<file path="config.mk">
export PLATFORM = ihp-sg13g2
export DESIGN_NAME = traffic_light_sequencer_flat
export DESIGN_NICKNAME = d
export VERILOG_FILES = /design/src/rtl/traffic_light_sequencer_pkg.sv /design/src/rtl/traffic_light_sequencer_if.sv /design/src/rtl/traffic_light_sequencer_tick_prescaler.sv /design/src/rtl/traffic_light_sequencer.sv /design/src/flat_wrapper.sv
export SDC_FILE = /design/constraint.sdc
export NUM_CORES = 1
export LEC_CHECK = 0
export BUFFER_PORTS_ARGS = -buffer_cell sg13g2_buf_2
export CORE_ASPECT_RATIO = 1.25
export CORE_MARGIN = 20
export CORE_UTILIZATION = 45
export CTS_BUF_LIST = sg13g2_buf_4 sg13g2_buf_8
export CTS_CLUSTER_SIZE = 6
export DETAILED_ROUTE_END_ITERATION = 12
export PLACE_DENSITY = 0.66
export SYNTH_ARGS = -nofsm -noshare
export SYNTH_HDL_FRONTEND = slang
export SYNTH_SLANG_ARGS = --single-unit
</file>
<file path="constraint.sdc">
create_clock -name clk -period 1.2 [get_ports clk]
set_input_delay 0.12 -clock clk [delete_from_list [all_inputs] [get_ports clk]]
set_output_delay 0.12 -clock clk [all_outputs]
set_load 0.02 [all_outputs]
</file>
<file path="src/rtl/traffic_light_sequencer_pkg.sv">
// -----------------------------------------------------------------------------
// traffic_pkg
//   Shared types and encodings for the two-way intersection sequencer.
//   - state_e   : six-state phase cycle, 3-bit encoding (two codes unused)
//   - LT_*      : one-hot light-head encodings {red,yellow,green}
//   - CNT_W     : width of the phase countdown (durations 1..15)
//   - helpers   : phase successor and per-head light lookup
// -----------------------------------------------------------------------------
package traffic_pkg;

   localparam int CNT_W = 4;

   localparam logic [2:0] LT_RED = 3'b100;
   localparam logic [2:0] LT_YEL = 3'b010;
   localparam logic [2:0] LT_GRN = 3'b001;

   typedef enum logic [2:0] {
      ST_NS_GREEN  = 3'd0,
      ST_NS_YELLOW = 3'd1,
      ST_ALLRED_NS = 3'd2,
      ST_EW_GREEN  = 3'd3,
      ST_EW_YELLOW = 3'd4,
      ST_ALLRED_EW = 3'd5
   } state_e;

   // Fixed ring; an all-red phase always sits between a yellow and the
   // opposite green, so the two heads can never both be non-red.
   function automatic state_e next_state(input state_e s);
      case (s)
         ST_NS_GREEN:  return ST_NS_YELLOW;
         ST_NS_YELLOW: return ST_ALLRED_NS;
         ST_ALLRED_NS: return ST_EW_GREEN;
         ST_EW_GREEN:  return ST_EW_YELLOW;
         ST_EW_YELLOW: return ST_ALLRED_EW;
         default:      return ST_NS_GREEN;
      endcase
   endfunction

   function automatic logic [2:0] light_ns_of(input state_e s);
      case (s)
         ST_NS_GREEN:  return LT_GRN;
         ST_NS_YELLOW: return LT_YEL;
         default:      return LT_RED;
      endcase
   endfunction

   function automatic logic [2:0] light_ew_of(input state_e s);
      case (s)
         ST_EW_GREEN:  return LT_GRN;
         ST_EW_YELLOW: return LT_YEL;
         default:      return LT_RED;
      endcase
   endfunction

   function automatic logic is_legal(input state_e s);
      return (s inside {ST_NS_GREEN, ST_NS_YELLOW, ST_ALLRED_NS,
                        ST_EW_GREEN, ST_EW_YELLOW, ST_ALLRED_EW});
   endfunction

endpackage

</file>
<file path="src/rtl/traffic_light_sequencer_if.sv">
// -----------------------------------------------------------------------------
// traffic_light_sequencer_if
//   Board-facing bundle of the sequencer.
//   ped_req_ns/ew : debounced pedestrian buttons (level or pulse)
//   light_ns/ew   : one-hot {red,yellow,green} light heads
//   walk_ns/ew    : pedestrian WALK lamps
//   count         : ticks remaining in the current phase (1..15)
//   modport master : the sequencer (consumes buttons, drives lamps)
//   modport slave  : the board / display side
// -----------------------------------------------------------------------------
interface traffic_light_sequencer_if;
   import traffic_pkg::*;

   logic             ped_req_ns;
   logic             ped_req_ew;
   logic [2:0]       light_ns;
   logic [2:0]       light_ew;
   logic             walk_ns;
   logic             walk_ew;
   logic [CNT_W-1:0] count;

   modport master (
      input  ped_req_ns, ped_req_ew,
      output light_ns, light_ew, walk_ns, walk_ew, count
   );

   modport slave (
      output ped_req_ns, ped_req_ew,
      input  light_ns, light_ew, walk_ns, walk_ew, count
   );

endinterface

</file>
<file path="src/rtl/traffic_light_sequencer_tick_prescaler.sv">
// -----------------------------------------------------------------------------
// tick_prescaler
//   Free-running divider producing a one-cycle tick every TICK_DIV clocks.
//   clk   in  : system clock
//   reset in  : synchronous, active-high; restarts the count at 0
//   tick  out : high for the single cycle in which the count is TICK_DIV-1
// -----------------------------------------------------------------------------
module tick_prescaler #(
   parameter int TICK_DIV = 100_000_000
) (
   input  logic clk,
   input  logic reset,
   output logic tick
);

   // Keep at least one bit so TICK_DIV==1 (tick every cycle) still elaborates.
   localparam int W = (TICK_DIV > 1) ? $clog2(TICK_DIV) : 1;
   localparam logic [W-1:0] LAST = W'(TICK_DIV - 1);

   logic [W-1:0] cnt_q;

   assign tick = (cnt_q == LAST);

   always_ff @(posedge clk) begin
      if (reset) begin
         cnt_q <= '0;
      end else if (tick) begin
         cnt_q <= '0;
      end else begin
         cnt_q <= cnt_q + 1'b1;
      end
   end

endmodule

</file>
<file path="src/rtl/traffic_light_sequencer.sv">
// -----------------------------------------------------------------------------
// traffic_light_sequencer
//   Two-way (NS/EW) intersection controller. Cycles
//   NS_GREEN -> NS_YELLOW -> ALLRED_NS -> EW_GREEN -> EW_YELLOW -> ALLRED_EW,
//   each phase lasting its duration in 1 s ticks, and serves latched
//   pedestrian requests with a WALK lamp at the start of the matching green.
//   clk    in  : system clock
//   reset  in  : synchronous, active-high
//   tl     if  : master modport (buttons in; light heads, walk lamps,
//                phase countdown out). All outputs are registered.
// -----------------------------------------------------------------------------
module traffic_light_sequencer
   import traffic_pkg::*;
#(
   parameter int TICK_DIV    = 100_000_000,
   parameter int GREEN_TIME  = 12,
   parameter int YELLOW_TIME = 3,
   parameter int ALLRED_TIME = 1,
   parameter int WALK_TIME   = 9
) (
   input  logic                      clk,
   input  logic                      reset,
   traffic_light_sequencer_if.master tl
);

   localparam logic [CNT_W-1:0] GRN_C    = CNT_W'(GREEN_TIME);
   localparam logic [CNT_W-1:0] YEL_C    = CNT_W'(YELLOW_TIME);
   localparam logic [CNT_W-1:0] ARD_C    = CNT_W'(ALLRED_TIME);
   localparam logic [CNT_W-1:0] ONE_C    = CNT_W'(1);
   // Walk lamp is lit while count stays above this value.
   localparam logic [CNT_W-1:0] WALK_THR = CNT_W'(GREEN_TIME - WALK_TIME);

   logic             tick;
   state_e           state_q;
   state_e           nxt;
   logic [CNT_W-1:0] count_q;
   logic [CNT_W-1:0] cnt_dec;
   logic [2:0]       light_ns_q;
   logic [2:0]       light_ew_q;
   logic             walk_ns_q;
   logic             walk_ew_q;
   logic             req_ns_q;
   logic             req_ew_q;

   function automatic logic [CNT_W-1:0] dur(input state_e s);
      case (s)
         ST_NS_GREEN, ST_EW_GREEN:   return GRN_C;
         ST_NS_YELLOW, ST_EW_YELLOW: return YEL_C;
         default:                    return ARD_C;
      endcase
   endfunction

   tick_prescaler #(
      .TICK_DIV (TICK_DIV)
   ) u_presc (
      .clk   (clk),
      .reset (reset),
      .tick  (tick)
   );

   assign nxt     = next_state(state_q);
   assign cnt_dec = count_q - ONE_C;

   // Single registered FSM: phase, countdown, lamps and request latches all
   // update on the same edge so the outputs are always mutually consistent.
   always_ff @(posedge clk) begin
      if (reset) begin
         state_q    <= ST_ALLRED_EW;
         count_q    <= ARD_C;
         light_ns_q <= LT_RED;
         light_ew_q <= LT_RED;
         walk_ns_q  <= 1'b0;
         walk_ew_q  <= 1'b0;
         req_ns_q   <= 1'b0;
         req_ew_q   <= 1'b0;
      end else begin
         // Latch requests every cycle; the green-entry branch below clears
         // them, and that later assignment wins on the entry edge.
         if (tl.ped_req_ns) req_ns_q <= 1'b1;
         if (tl.ped_req_ew) req_ew_q <= 1'b1;

         if (!is_legal(state_q)) begin
            state_q    <= ST_ALLRED_EW;
            count_q    <= ARD_C;
            light_ns_q <= LT_RED;
            light_ew_q <= LT_RED;
            walk_ns_q  <= 1'b0;
            walk_ew_q  <= 1'b0;
         end else if (tick) begin
            if (count_q != ONE_C) begin
               count_q <= cnt_dec;
               // Only the active green's lamp can be lit, so clearing both
               // is safe; outside green both are already low.
               if (cnt_dec <= WALK_THR) begin
                  walk_ns_q <= 1'b0;
                  walk_ew_q <= 1'b0;
               end
            end else begin
               state_q    <= nxt;
               count_q    <= dur(nxt);
               light_ns_q <= light_ns_of(nxt);
               light_ew_q <= light_ew_of(nxt);
               // Include the live button so a press on the entry cycle is served.
               walk_ns_q  <= (nxt == ST_NS_GREEN) && (req_ns_q || tl.ped_req_ns);
               walk_ew_q  <= (nxt == ST_EW_GREEN) && (req_ew_q || tl.ped_req_ew);
               if (nxt == ST_NS_GREEN) req_ns_q <= 1'b0;
               if (nxt == ST_EW_GREEN) req_ew_q <= 1'b0;
            end
         end
      end
   end

   assign tl.light_ns = light_ns_q;
   assign tl.light_ew = light_ew_q;
   assign tl.walk_ns  = walk_ns_q;
   assign tl.walk_ew  = walk_ew_q;
   assign tl.count    = count_q;

endmodule

</file>
<file path="src/flat_wrapper.sv">
// flat-port wrapper written by rule: the top's interface ports become plain ports
module traffic_light_sequencer_flat import traffic_pkg::*;
#(
   parameter int TICK_DIV    = 100_000_000,
   parameter int GREEN_TIME  = 12,
   parameter int YELLOW_TIME = 3,
   parameter int ALLRED_TIME = 1,
   parameter int WALK_TIME   = 9
)
  (clk, reset, tl_ped_req_ns, tl_ped_req_ew, tl_light_ns, tl_light_ew, tl_walk_ns, tl_walk_ew, tl_count);
  traffic_light_sequencer_if tl_i ();
  input  logic clk;
  input  logic reset;
  input wire logic [$bits(tl_i.ped_req_ns)-1:0] tl_ped_req_ns;
  input wire logic [$bits(tl_i.ped_req_ew)-1:0] tl_ped_req_ew;
  output wire logic [$bits(tl_i.light_ns)-1:0] tl_light_ns;
  output wire logic [$bits(tl_i.light_ew)-1:0] tl_light_ew;
  output wire logic [$bits(tl_i.walk_ns)-1:0] tl_walk_ns;
  output wire logic [$bits(tl_i.walk_ew)-1:0] tl_walk_ew;
  output wire logic [$bits(tl_i.count)-1:0] tl_count;
  assign tl_i.ped_req_ns = tl_ped_req_ns;
  assign tl_i.ped_req_ew = tl_ped_req_ew;
  assign tl_light_ns = tl_i.light_ns;
  assign tl_light_ew = tl_i.light_ew;
  assign tl_walk_ns = tl_i.walk_ns;
  assign tl_walk_ew = tl_i.walk_ew;
  assign tl_count = tl_i.count;
  traffic_light_sequencer #(.TICK_DIV(TICK_DIV), .GREEN_TIME(GREEN_TIME), .YELLOW_TIME(YELLOW_TIME), .ALLRED_TIME(ALLRED_TIME), .WALK_TIME(WALK_TIME)) u_core (.clk(clk), .reset(reset), .tl(tl_i));
endmodule
</file>
==> results of run 1 <==
-- state kept, by name, indices dropped and copies added, names as in the netlist --
signal / flops
u_core.state_q: 3
u_core.tl.count: 4
u_core.req_ns_q: 1
u_core.tl.light_ns: 3
u_core.req_ew_q: 1
u_core.u_presc.cnt_q: 27
u_core.tl.walk_ew: 1
u_core.tl.light_ew: 3
u_core.tl.walk_ns: 1
-- synthesized netlist by cell type --
| library cell | n | area [um^2] |
|---|---|---|
| nand3_1 | 11 | 99.8 |
| inv_1 | 7 | 38.1 |
| nor2b_1 | 7 | 63.5 |
| and2_1 | 8 | 72.6 |
| a21oi_1 | 14 | 127 |
| tiehi | 1 | 7.26 |
| nand2_1 | 20 | 145 |
| buf_2 | 2 | 18.1 |
| o21ai_1 | 11 | 99.8 |
| nor3_1 | 11 | 99.8 |
| or3_1 | 2 | 25.4 |
| nor4_2 | 2 | 43.5 |
| xnor2_1 | 11 | 160 |
| nor2_1 | 35 | 254 |
| nand2b_1 | 4 | 36.3 |
| mux2_1 | 3 | 54.4 |
| or4_1 | 3 | 43.5 |
| buf_1 | 5 | 36.3 |
| nand4_1 | 15 | 163 |
| and4_1 | 3 | 43.5 |
| a21o_1 | 1 | 12.7 |
| and3_1 | 4 | 50.8 |
| dfrbpq_1 | 44 | 2160 |
| xor2_1 | 16 | 232 |
| or2_1 | 1 | 9.07 |
| buf_4 | 1 | 14.5 |
| nor4_1 | 4 | 43.5 |
-- metal layers --
| metal | GRT usage [%] | share of wire [%] |
|---|---|---|
| Metal2 | 16.4 | 58 |
| Metal3 | 7.80 | 37 |
| Metal4 | 0 | 4.8 |
| Metal5 | 0 | 0 |
-- layout make-up --
| type | count | area (um^2) |
|---|---|---|
| clock inverter | 7 | 38.1 |
| multi-input combinational | 186 | 1990 |
| tie | 44 | 319 |
| timing repair buffer | 88 | 782 |
| fill | 478 | 3250 |
| sequential | 44 | 2170 |
| clock buffer | 9 | 131 |
| inverter | 7 | 38.1 |
-- cells by family (layout without fill, tap and decap cells) --
logic type,Yosys count,count (layout),synth area share [%]
xor+xnor,27,27,9.44
simple gates,130,130,28.8
mux,3,3,1.31
flops,44,44,51.9
other cells,1,44,0.175
buf+inv,15,111,2.58
compound gates,26,26,5.77
-- worst max-delay path, cell delays in order (launching register included) --
cell and delay (ns):
dfrbpq_1 0.18, and4_1 0.18, nand4_1 0.11, buf_4 0.12, buf_8 0.08, nor4_2 0.20, buf_2 0.14, nand2b_1 0.06
a21oi_1 0.08
-- power by group --
part           internal (uW)  total [uW]  switching, uW
Sequential              1970        1970           5.25
Clock                    293         630            336
Combinational           21.6        67.8           46.1
Total                   2280        2670            388
-- stage by stage --
step           hold WS, ns  setup TNS, ns  total power [uW]  area (um^2)  utilization, %
3_3_place_gp         0.284          -1.24              2060         5020            57.6
3_5_place_dp         0.306          -1.73              2060         5020            57.6
2_1_floorplan        0.251          -1.64              2050         4530               -
4_1_cts             0.0847          -1.40              2700         5280            60.6
6_report             0.120         -0.706              2670         5470            62.7
5_1_grt              0.107          -4.79              2770         5470            62.7
-- repair_timing --
action	in CTS	in global routing
endpoints found under the setup margin	39	40
gates resized for setup	7	21
setup buffers	6	6
pin swaps	5	15
hold endpoints to repair	0	0
hold buffers	0	0
-- cell usage in the layout (no fill, tap or decap), types with 4 or more instances in the layout --
cell type,n
dfrbpq_2,9
nor4_2,4
inv_1,14
o21ai_1,11
xnor2_1,11
xor2_1,16
a21oi_1,6
nor3_1,6
nand4_1,15
nor2b_1,7
nand2b_1,4
tiehi,44
buf_1,56
and2_1,8
nor2_1,34
nand3_1,11
buf_4,14
nand2_1,19
buf_8,4
nor3_2,5
a21oi_2,8
dfrbpq_1,35
and3_1,4
buf_2,23
-- worst max path at each step --
| stage | start | to | slack (ns) | depth (start not counted) |
|---|---|---|---|---|
| after floorplan | u_core.u_presc.cnt_q[16] | u_core.tl.walk_ew | -0.09 | 6 |
| after global placement | u_core.u_presc.cnt_q[10] | u_core.u_presc.cnt_q[25] | -0.11 | 7 |
| after detailed placement | u_core.u_presc.cnt_q[10] | u_core.u_presc.cnt_q[26] | -0.14 | 7 |
| after CTS | u_core.u_presc.cnt_q[8] | u_core.state_q[2] | -0.06 | 7 |
| after global routing | u_core.u_presc.cnt_q[14] | u_core.tl.light_ns[1] | -0.19 | 8 |
| final | u_core.u_presc.cnt_q[15] | u_core.tl.light_ns[0] | -0.07 | 8 |
==> summary.txt, run 1 <==
Run status
  – Status: finished with violations
  – Failing checks: negative setup slack

Pwr
  – Static leakage: 0.224 uW
  – Power Density: 489 nW/um^2
  – VDD IR max: 5.88 mV

Critical path
  – Reg2reg path depth: 8
  – Capturing point of the worst reg2reg path: u_core.tl.light_ns[0]
  – Crit path max fanout: 3
  – Setup slack, reg-to-reg: -0.07 ns
  – Req. time, crit path: 1.30 ns
  – CP Capture Type: register
  – Reg-to-reg startpoint: u_core.u_presc.cnt_q[15]
  – Worst setup path class: reg -> reg
  – Critical path launch point type: register
  – Crit path arrival time: 1.37 ns

Global route
  – Global route overflow: 0
  – Global Route Usage Sum: 5.77%
  – Number of global-route vias before repair: 2064
  – First-pass GRT wire length: 12200 um
  – Initial antenna violation count: 0
  – Largest net degree at the start of global routing: 9

Clock network
  – Clk Tree Root Cell: buf_4
  – TritonCTS Sinks: 44
  – CTS tree: built
  – Worst skew pair latency: 0.23 ns
  – H-tree depth: 3
  – Worst-path clk slew: 0.05 ns
  – Max Buffers Root-to-Sink: 2
  – Total CTS buffers: 9

Placed design
  – DP Wirelength: 5590 um
  – Placed insts: 357
  – Number of port buffers: 15
  – Pre-CTS worst setup slack: -0.136 ns
  – Gp weighted congestion: 0.485

Timing
  – Tmin final: 1.27 ns
  – Final slew viol count: 0
  – Setup violators final: 26
  – Worst slew margin: 87.0%
  – Post-route setup slack: -0.0677 ns
  – Final setup skew: 0.00537 ns
  – FMAX: 0.789 GHz
  – Max-fanout violation count: 0
  – Actual slew at the worst max-slew pin: 0.325 ns
  – Final Cycle Share: 106%
  – Final Hold Vio Count: 0
  – RSZ-0062 raised after global routing: yes

Floorplanning
  – Initial Util: 47.6%
  – Die Area: 18600 um^2
  – Die height: 147 um
  – Floorplan core area: 8720 um^2
  – Tap Count: 0
  – Row count: 27
  – Die X-Extent: 126 um
  – Top-level port count: 16

Yosys
  – Yosys warns: 1
  – Syn avg cell area: 16.9 um^2
  – Post-Syn Area: 4150 um^2
  – Mapped Cells: 246
  – Proportion of synthesized chip area in sequential cells: 51.9%
  – Yosys cell types: 27
  – Seq cells post-synth: 44

Drt
  – Via count: 2062
  – Metal2 Wirelength: 4250 um
  – Routed wire length: 7350 um
  – Metal3 WL post-DR: 2740 um
  – Wire length per cell: 19.1 um
  – DRT iter0 DRCs: 134
  – Antenna Nets Post-Route: 0
  – DRT Pass-1 Iters: 4
  – Metal4 wire len: 355 um
  – DR vias/cell: 5.36
  – DRC: 0

Layout
  – Share of cells above drive strength 1: 17.9%
  – Nets: 384
  – Syn-to-layout area delta: 31.8%
  – Diodes inserted: 0
  – Non-Filler Instances: 385

Min path
  – WHS Endpoint: u_core.req_ew_q
  – Worst Hold Launch: tl_ped_req_ew
  – Hold Crit Depth: 3
  – Class of the worst hold path: in -> reg

Job
  – Maximum Capacitance Violations: 0
Note: power is estimated with default switching activity, not from simulation.
==> run 2: changes to the inputs <==
Settings changed: BUFFER_PORTS_ARGS -buffer_cell sg13g2_buf_2 to default, CORE_UTILIZATION 45 to 50, DONT_BUFFER_PORTS from default to 1, PLACE_DENSITY 0.66 to 0.7, SETUP_SLACK_MARGIN from default to 0.3.
==> run 2 against run 1 <==
Net effect: the run still ends with negative setup slack unresolved; global-route usage rose by 0.41 points; flip-flop and latch count did not move; critical endpoint unchanged; final cell count fell by 4.4%.
==> summary.txt, run 2 (synthesis gave the netlist of run 1 again) <==
Critical path
  – WP buf/inv: 2 (-1)
  – Worst setup path class: reg -> reg
  – CP Capture Type: register
  – Cell family with most CP delay: simple AND/OR/NAND/NOR gates
  – Req. time, crit path: 1.32 ns (+0.02 ns)
  – Crit path arrival time: 1.38 ns (about the same)
  – Worst path max stage delay: 0.29 ns (+0.09 ns)
  – CP max stage cell: or4_1
  – Critical path launch point type: register
  – Setup slack, reg-to-reg: -0.06 ns (about the same)
  – Critical path cell sequence: nor4_2 -> nand4_1 -> buf_2 -> or4_1 -> buf_1 -> nand2_1 -> a21oi_2
  – Crit path max fanout: 5 (+2)

Clock network
  – Total CTS buffers: 9 (unchanged)
  – Max Buffers Root-to-Sink: 2 (unchanged)
  – H-tree depth: 3 (unchanged)
  – Worst skew pair latency: 0.23 ns (about the same)
  – CTS tree: built
  – Worst-path clk slew: 0.05 ns (about the same)
  – Clk Tree Root Cell: buf_4
  – TritonCTS Sinks: 44 (unchanged)

Layout
  – Fillers: 417 (-13%)
  – Nets: 367 (-4.4%)
  – Commonest cells after routing, fill and taps aside: buf_1 (47), tiehi (44), dfrbpq_1 (33), nor2_1 (19)
  – Largest register FFs: 27 (unchanged)
  – Share of cells above drive strength 1: 22.0% (+4.1 points)
  – Diodes inserted: 0 (unchanged)
  – Non-Filler Instances: 368 (-4.4%)
  – Most common cell after layout, fill and taps aside: buf_1
  – Reg with most FFs: u_core.u_presc.cnt_q
  – Syn-to-layout area delta: 30.4%

Floorplanning
  – Initial Util: 52.0% (+4.5 points)
  – Die height: 142 um (-3.7%)
  – Row count: 26 (-3.7%)
  – Floorplan core area: 7970 um^2 (-8.6%)
  – Top-level port count: 16 (unchanged)
  – Die X-Extent: 121 um (-3.5%)
  – Die Area: 17200 um^2 (-7.1%)
  – Tap Count: 0 (unchanged)

Timing
  – RSZ-0062 raised after global routing: yes
  – Max-fanout violation count: 0 (unchanged)
  – Tmin final: 1.26 ns (-0.00934 ns)
  – Actual slew at the worst max-slew pin: 0.259 ns (-0.0662 ns)
  – Final TNS setup: -0.268 ns (+0.439 ns)
  – Final setup skew: 0.00716 ns (+0.00178 ns)
  – FMAX: 0.795 GHz (+0.74%)
  – Final slew viol count: 0 (unchanged)
  – Final Cycle Share: 105% (-0.78 points)
  – Setup violators final: 14 (-46%)
  – Worst slew margin: 89.7% (+2.6 points)
  – Post-route setup slack: -0.0584 ns (+0.00934 ns)
  – Final Hold Vio Count: 0 (unchanged)

Run status
  – Status: finished with violations
  – Failing checks: negative setup slack

Job
  – Maximum Capacitance Violations: 0 (unchanged)

Global route
  – First-pass GRT wire length: 11600 um (-4.8%)
  – Number of global-route vias before repair: 1924 (-6.8%)
  – Global Route Usage Sum: 6.18% (+0.41 points)
  – Initial antenna violation count: 0 (unchanged)
  – Global route overflow: 0 (unchanged)
  – Largest net degree at the start of global routing: 9 (unchanged)

Placed design
  – Placed insts: 341 (-4.5%)
  – Gp weighted congestion: 0.483 (-0.25%)
  – Pre-CTS worst setup slack: -0.0612 ns (+0.0746 ns)
  – DP Wirelength: 5480 um (-2.0%)
  – Number of port buffers: 0 (-15)

Drt
  – DR vias/cell: 5.37 (+0.21%)
  – Wire length per cell: 20.4 um (+6.8%)
  – DRC: 0 (unchanged)
  – Antenna Nets Post-Route: 0 (unchanged)
  – Routed wire length: 7500 um (+2.1%)
  – DRT iter0 DRCs: 73 (-46%)
  – Via count: 1975 (-4.2%)
  – DRT Pass-1 Iters: 4 (unchanged)

Pwr
  – Power Density: 496 nW/um^2 (+1.4%)
  – Static leakage: 0.183 uW (-18%)
  – VDD IR max: 3.51 mV (-40%)

Min path
  – Class of the worst hold path: in -> reg
[run 2: worst paths after layout]
kind | start | to | cells past startpoint
setup / recovery | u_core.u_presc.cnt_q[8] | u_core.tl.light_ns[0] | 7
hold reg to reg | u_core.u_presc.cnt_q[5] | u_core.u_presc.cnt_q[5] | 2
hold / removal | tl_ped_req_ew | u_core.req_ew_q | 2
setup reg to reg | u_core.u_presc.cnt_q[8] | u_core.tl.light_ns[0] | 7
[run 2: final cells by class]
type	instances	area (um^2)	share of cell area [%]
multi-input combinational	186	2060	38.0
sequential	44	2180	40.2
clock inverter	7	38.1	0.704
tie	44	319	5.90
clock buffer	9	131	2.41
timing repair buffer	71	653	12.1
inverter	7	38.1	0.704
[run 2: routing by layer]
| layer | up-vias | global-route usage (%) | wire length (um) | part of all wire, % |
|---|---|---|---|---|
| Metal5 | - | 0 | 0 | 0 |
| Metal1 | 1075 | - | - | - |
| Metal2 | 864 | 17.4 | 4620 | 62 |
| Metal4 | 0 | 0 | 201 | 2.7 |
| Metal3 | 36 | 8.38 | 2680 | 36 |
[run 2: per-stage QoR]
step / area [um^2] / total power [uW] / hold slack (ns) / utilization (%)
5_1_grt: 5410 / 2770 / 0.0300 / 67.9
2_1_floorplan: 4530 / 2050 / 0.251 / -
4_1_cts: 5300 / 2700 / 0.0328 / 66.4
6_report: 5410 / 2680 / 0.0438 / 67.9
3_5_place_dp: 4880 / 2050 / 0.182 / 61.2
3_3_place_gp: 4880 / 2050 / 0.180 / 61.2
[run 2: power by group]
| group | switching [uW] | internal [uW] |
|---|---|---|
| Clock | 339 | 293 |
| Sequential | 5.11 | 1970 |
| Combinational | 47.4 | 27.1 |
| Total | 391 | 2290 |
[run 2: what timing repair did]
item / 4_1_cts / 5_1_grt
endpoints found under the hold margin: 5 / 0
endpoints found under the setup margin: 42 / 43
pin swaps: 29 / 16
hold buffers: 1 / 0
setup buffers: 6 / 4
gates resized for setup: 42 / 16
